## config.mk

```make
export PLATFORM = asap7
export DESIGN_NAME = apb_multi_slave_mem
export DESIGN_NICKNAME = d
export VERILOG_FILES = /design/src/rtl/apb_multi_slave_mem.sv
export SDC_FILE = /design/constraint.sdc
export NUM_CORES = 2
export LEC_CHECK = 0
export BUFFER_PORTS_ARGS = -buffer_cell BUFx3_ASAP7_75t_R
export CORE_ASPECT_RATIO = 1.5
export CORE_MARGIN = 1
export CORE_UTILIZATION = 40
export CORNER = WC
export DETAILED_ROUTE_END_ITERATION = 6
export SLEW_MARGIN = 20
export SYNTH_ARGS = -nofsm -noshare
export SYNTH_HDL_FRONTEND = slang
export SYNTH_SLANG_ARGS = --single-unit
export TNS_END_PERCENT = 20
```

## constraint.sdc

```tcl
# times in ps, capacitances in fF
create_clock -name pclk -period 905 [get_ports pclk]
set_input_delay 90.5 -clock pclk [delete_from_list [all_inputs] [get_ports pclk]]
set_output_delay 90.5 -clock pclk [all_outputs]
set_load 2 [all_outputs]
```

## src/rtl/apb_multi_slave_mem.sv

```systemverilog
`default_nettype none
// apb_multi_slave_mem: APB4 completer with per-slave word memories, wait states, byte strobes and fault reporting.
// Rev 1.0
module apb_multi_slave_mem #(
  parameter int                      NO_OF_SLAVES      = 4,
  parameter int                      ADDRESS_WIDTH     = 32,
  parameter int                      DATA_WIDTH        = 32,
  parameter int                      SLAVE_MEMORY_SIZE = 16,
  parameter int                      SLAVE_MEMORY_GAP  = 2,
  parameter logic [NO_OF_SLAVES-1:0] SECURE_SLAVE_MASK = '0,
  parameter int                      CNT_WIDTH         = 16
) (
  input  logic                      pclk,
  input  logic                      preset_n,
  input  logic [NO_OF_SLAVES-1:0]   pselx,
  input  logic                      penable,
  input  logic                      pwrite,
  input  logic [ADDRESS_WIDTH-1:0]  paddr,
  input  logic [DATA_WIDTH-1:0]     pwdata,
  input  logic [DATA_WIDTH/8-1:0]   pstrb,
  input  logic [2:0]                pprot,
  input  logic [4*NO_OF_SLAVES-1:0] wait_cfg,
  output logic [DATA_WIDTH-1:0]     prdata,
  output logic                      pready,
  output logic                      pslverr,
  output logic                      protocol_err,
  output logic [CNT_WIDTH-1:0]      wr_count,
  output logic [CNT_WIDTH-1:0]      rd_count,
  output logic [CNT_WIDTH-1:0]      err_count
);

  localparam int STRB_W     = DATA_WIDTH / 8;
  localparam int BYTE_SHIFT = (STRB_W > 1) ? $clog2(STRB_W) : 0;
  localparam int IDX_W      = (NO_OF_SLAVES > 1) ? $clog2(NO_OF_SLAVES) : 1;
  localparam int OFF_W      = (SLAVE_MEMORY_SIZE > 1) ? $clog2(SLAVE_MEMORY_SIZE) : 1;
  localparam logic [ADDRESS_WIDTH-1:0] STRIDE = ADDRESS_WIDTH'(SLAVE_MEMORY_SIZE + SLAVE_MEMORY_GAP);

  typedef enum logic [0:0] {IDLE = 1'b0, ACCESS = 1'b1} state_t;

  state_t                   state, state_next;
  logic [DATA_WIDTH-1:0]    mem [NO_OF_SLAVES][SLAVE_MEMORY_SIZE];

  logic [IDX_W-1:0]         sel_idx;
  logic [3:0]               sel_wait;
  logic                     sel_onehot, addr_mapped, addr_unaligned, sel_secure, setup_err;
  logic [ADDRESS_WIDTH-1:0] word_idx, region_base, region_off;

  logic [IDX_W-1:0]         idx_q;
  logic [OFF_W-1:0]         off_q;
  logic                     wr_q, err_q;
  logic [DATA_WIDTH-1:0]    wdata_q, rbuf_q;
  logic [STRB_W-1:0]        strb_q;
  logic [3:0]               wait_q;
  logic                     setup, idle_violation, complete, abort;

  // Lowest selected bit picks the slave; a multi-bit select is flagged as an error anyway.
  always_comb begin
    sel_idx  = '0;
    sel_wait = '0;
    for (int i = NO_OF_SLAVES - 1; i >= 0; i--) begin
      if (pselx[i]) begin
        sel_idx  = IDX_W'(i);
        sel_wait = wait_cfg[4*i +: 4];
      end
    end
  end

  assign sel_onehot     = (pselx != '0) && ((pselx & (pselx - NO_OF_SLAVES'(1))) == '0);
  assign word_idx       = paddr >> BYTE_SHIFT;
  assign region_base    = ADDRESS_WIDTH'(sel_idx) * STRIDE;
  assign region_off     = word_idx - region_base;
  assign addr_mapped    = (word_idx >= region_base) && (region_off < ADDRESS_WIDTH'(SLAVE_MEMORY_SIZE));
  assign addr_unaligned = (paddr & ADDRESS_WIDTH'(STRB_W - 1)) != '0;
  assign sel_secure     = SECURE_SLAVE_MASK[sel_idx] && pprot[1];
  assign setup_err      = !sel_onehot || !addr_mapped || addr_unaligned || sel_secure;

  // Only the non-secure bit of pprot affects the response.
  wire unused_prot = &{1'b0, pprot[2], pprot[0]};

  always_ff @(posedge pclk or negedge preset_n) begin
    if (!preset_n) state <= IDLE;
    else           state <= state_next;
  end

  always_comb begin
    state_next     = state;
    setup          = 1'b0;
    idle_violation = 1'b0;
    complete       = 1'b0;
    abort          = 1'b0;
    case (state)
      IDLE: begin
        if (pselx != '0) begin
          if (!penable) begin
            setup      = 1'b1;
            state_next = ACCESS;
          end else begin
            idle_violation = 1'b1;
          end
        end
      end
      ACCESS: begin
        if (pselx == '0) begin
          abort      = 1'b1;
          state_next = IDLE;
        end else if (wait_q == 4'd0) begin
          complete   = 1'b1;
          state_next = IDLE;
        end
      end
      default: state_next = IDLE;
    endcase
    pready  = complete;
    pslverr = complete && err_q;
    prdata  = (complete && !err_q && !wr_q) ? rbuf_q : '0;
  end

  always_ff @(posedge pclk or negedge preset_n) begin
    if (!preset_n) begin
      idx_q        <= '0;
      off_q        <= '0;
      wr_q         <= 1'b0;
      err_q        <= 1'b0;
      wdata_q      <= '0;
      rbuf_q       <= '0;
      strb_q       <= '0;
      wait_q       <= '0;
      protocol_err <= 1'b0;
      wr_count     <= '0;
      rd_count     <= '0;
      err_count    <= '0;
      for (int s = 0; s < NO_OF_SLAVES; s++) begin
        for (int w = 0; w < SLAVE_MEMORY_SIZE; w++) begin
          mem[s][w] <= '0;
        end
      end
    end else begin
      protocol_err <= idle_violation || abort;
      if (setup) begin
        idx_q   <= sel_idx;
        off_q   <= region_off[OFF_W-1:0];
        wr_q    <= pwrite;
        err_q   <= setup_err;
        wdata_q <= pwdata;
        strb_q  <= pstrb;
        wait_q  <= sel_wait;
        rbuf_q  <= setup_err ? '0 : mem[sel_idx][region_off[OFF_W-1:0]];
      end else if (state == ACCESS && !abort && wait_q != 4'd0) begin
        wait_q <= wait_q - 4'd1;
      end
      if (complete) begin
        if (err_q) begin
          if (err_count != '1) err_count <= err_count + CNT_WIDTH'(1);
        end else if (wr_q) begin
          if (wr_count != '1) wr_count <= wr_count + CNT_WIDTH'(1);
          for (int b = 0; b < STRB_W; b++) begin
            if (strb_q[b]) mem[idx_q][off_q][8*b +: 8] <= wdata_q[8*b +: 8];
          end
        end else begin
          if (rd_count != '1) rd_count <= rd_count + CNT_WIDTH'(1);
        end
      end
    end
  end

endmodule
`default_nettype wire

```

==> results_dict.tcl <==
set metrics [dict create \
    drc_errors 0 \
    die_area_sq_um 4590 \
    status "completed" \
    cts_tree "done" \
    vias 136000 \
    max_slew_margin_pct 14.2 \
    m2_length_microns 18500 \
    worst_slack_ps 38.6 \
    timing.rr.end "mem[1442]" \
    min_path_type "input port to async pin" \
    yosysMostFrequentCell "DFFASRHQNx1" \
    syn_inst 11500 \
    hold_viol_final 0 \
    switchingPower_mw 1.96 \
    final_cell_area_sq_um 1920 \
    ctsLongestPathBuffers 3 \
    wl_m3_microns 31700 \
    placed_cell_area_sq_um 1830 \
    grt-ovfl-total 0 \
    crit_path_end_kind "output pin" \
    first_iter_violations 3692 \
    drtAntennaViolNets 0 \
    finalNonFillerCells 14500 \
    netlist_area_sq_um 1730 \
    ir_worst_vdd_mv 2.87 \
    r2r_slack_ps 110 \
    seq_power_share_pct 37.2 \
    wl_per_cell_microns 4.20 \
    die_h_microns 82.5 \
    crit_start "state" \
    drive_above_1_share_pct 21.6 \
    crit_required_ps 815 \
    crit_fanout 16 \
    place_ws_ps 32.9 \
    syn_to_final_growth_pct 10.8 \
    htree_levels 3 \
    route.m4.wl_microns 8620 \
    diodes 0 \
    grt_start_max_net_pins 84 \
    grt_use_total_pct 15.3 \
    cts_num_sinks 2178 \
    hold_ws_ps 30.8 \
    skew_ps 29.3 \
    start_util_pct 40.2 \
    rsz0062_at_grt "false" \
    cts_buffers 117 \
    startpoint_type "register" \
    core.rowCount 297 \
    insertion_delay_ps 172 \
    ys_seq_area_share_pct 47.8 \
    critical_path_class "register to output pin" \
    grt_pass1_wl_microns 82900 \
    rr_worst_depth 10 \
    power_mw 5.42 \
    first_pass_iters 5 \
    worst_pin_slew_ps 275 \
    num_io_pins 178 \
    clk_pin_slew_ps 28 \
    synth_top_area_share_pct 47.8 \
    p_per_area_nw_per_um2 2830 \
    fin_nets 13600 \
    comb_power_share_pct 24.7 \
    dpl.hpwl_microns 40600 \
    setup_viol 0 \
    fin_tns_setup_ps 0 \
    fin_crit_sh_pct 95.7 \
    clock-root-buffer "BUFx16f" \
    synthFlopType "DFFASRHQNx1" \
    ys_types 41 \
    synth_area_leader_cell "DFFASRHQNx1" \
    yosys_register_bits 2178 \
    maxSlewViolCount 0 \
    grt_pass1_vias 111000 \
    globalplace.congestion 0.619 \
    yosys-top-cells-area "DFFASRHQNx1, AOI21x1, AND3x1, BUFx2, AND2x2" \
    synth.avg_cell_area_sq_um 0.150 \
    p_sw_share_pct 36.1 \
    p_leak_nw 21300 \
    crit_path_end "prdata[10]" \
    pwr-share-clk_pct 38.1 \
    dp.cells 14100 \
    worstPathArrival_ps 776 \
    yosys_warnings 1 \
    post-route-util_pct 44.5 \
    ctsResizeCount 0 \
    p_int_mw 3.45 \
    die_w_microns 55.7 \
    vias_per_cell 9.34 \
    synthTopCellsByCount "DFFASRHQNx1, AND3x1, AOI21x1" \
    r2r_start "state" \
    port_buffers 174 \
    async_reset_ff_share_pct 100 \
    finalCriticalPeriod_ps 866 \
    core_sq_um 4300 \
    drv_cap 0 \
    finalWirelength_microns 61000 \
    max_freq_mhz 1150 \
]
## timing repair
| action | in CTS | in global routing |
|---|---|---|
| endpoints found under the setup margin | 0 | 0 |
| setup buffers | 0 | 0 |
| hold endpoints to repair | 289 | 0 |
| hold buffers | 152 | 0 |
## kinds of logic after synthesis
group / count (synthesis) / synth area share, %
xor+xnor: 40 / 0.372
simple gates: 4032 / 20.6
flops: 2178 / 47.8
compound gates: 3786 / 25.4
other cells: 1 / 0.00253
buf+inv: 1465 / 5.84
fa+ha+maj: 2 / 0.0236
## critical path, stage by stage, from the launching register on
cell and delay (ps):
DFFASRHQNx1 129, INVx1 56, OA21x2 57, AND2x2 45, NAND2x1 19, BUFx2 57
OR2x2 56, BUFx3 71, NOR2x1 49, BUFx3 42
## layer usage
metal	global-route usage [%]	share of wire, %	up-vias
M7	0.259	0.21	-
M6	0.152	0.12	26
M5	3.11	3.2	42
M4	4.90	14	963
M3	33.3	52	11900
M2	32.9	30	79800
M1	-	-	42800
## cells in the final DEF (no fill, tap or decap), types with 13 or more instances in the layout
| cell | Yosys | final |
|---|---|---|
| NOR2x1 | 97 | 96 |
| BUFx6f | 3 | 98 |
| BUFx5 | 0 | 99 |
| BUFx2 | 1241 | 507 |
| AO32x1 | 71 | 71 |
| OR2x2 | 48 | 48 |
| OR3x1 | 321 | 321 |
| INVx1 | 216 | 206 |
| OR4x1 | 116 | 116 |
| NAND2x1 | 645 | 644 |
| AO22x1 | 28 | 28 |
| AND4x1 | 48 | 48 |
| AO221x1 | 285 | 285 |
| BUFx3 | 4 | 274 |
| INVx3 | 0 | 16 |
| TIEHIx1 | 1 | 2178 |
| OAI22x1 | 34 | 34 |
| AO21x1 | 533 | 530 |
| AOI211x1 | 112 | 112 |
| BUFx24 | 0 | 121 |
| BUFx10 | 0 | 23 |
| OA21x2 | 466 | 466 |
| AND2x2 | 777 | 776 |
| OAI21x1 | 107 | 107 |
| OA211x2 | 339 | 339 |
| INVx4 | 0 | 17 |
| OA33x2 | 25 | 25 |
| OA22x2 | 13 | 13 |
| OR5x1 | 15 | 15 |
| BUFx8 | 0 | 26 |
| AND3x1 | 1944 | 1944 |
| AOI21x1 | 1743 | 1743 |
| DFFASRHQNx1 | 2178 | 2178 |
| XNOR2x2 | 35 | 35 |
## power groups by stage
| stage | combinational [mW] | sequential [mW] | clock, mW |
|---|---|---|---|
| after floorplan | 0.884 | 2.01 | 0 |
| after global routing | 1.36 | 2.02 | 2.13 |
| after detailed placement | 1.27 | 2.06 | 0 |
| final | 1.34 | 2.02 | 2.07 |
| after global placement | 1.27 | 2.06 | 0 |
| after CTS | 1.30 | 2.02 | 2.06 |
## registers in the layout, indices dropped and copies added, names as in the netlist, 16 cells and up
register,cells
err_count,16
rd_count,16
wr_count,16
mem,2048
rbuf_q,32
wdata_q,32
## worst min-delay path by stage
stage / start / end / slack (ps)
after floorplan: preset_n / err_count[0] / 62
after global placement: rd_count[15] / rd_count[15] / 81
after detailed placement: rd_count[15] / rd_count[15] / 82
after CTS: pwdata[12] / wdata_q[12] / 0.2
after global routing: pwdata[12] / wdata_q[12] / 19
final: preset_n / mem[194] / 31
## layout make-up
class	count	area, sq um
Clock buffer	182	62.4
Clock inverter	37	3.97
Fill cell	21600	2380
Inverter	216	9.77
Multi-Input combinational cell	7860	802
Sequential cell	2178	826
Tap cell	893	26.0
Tie cell	2178	95.3
Timing Repair Buffer	977	89.5
Note: power is estimated with default switching activity, not from simulation.
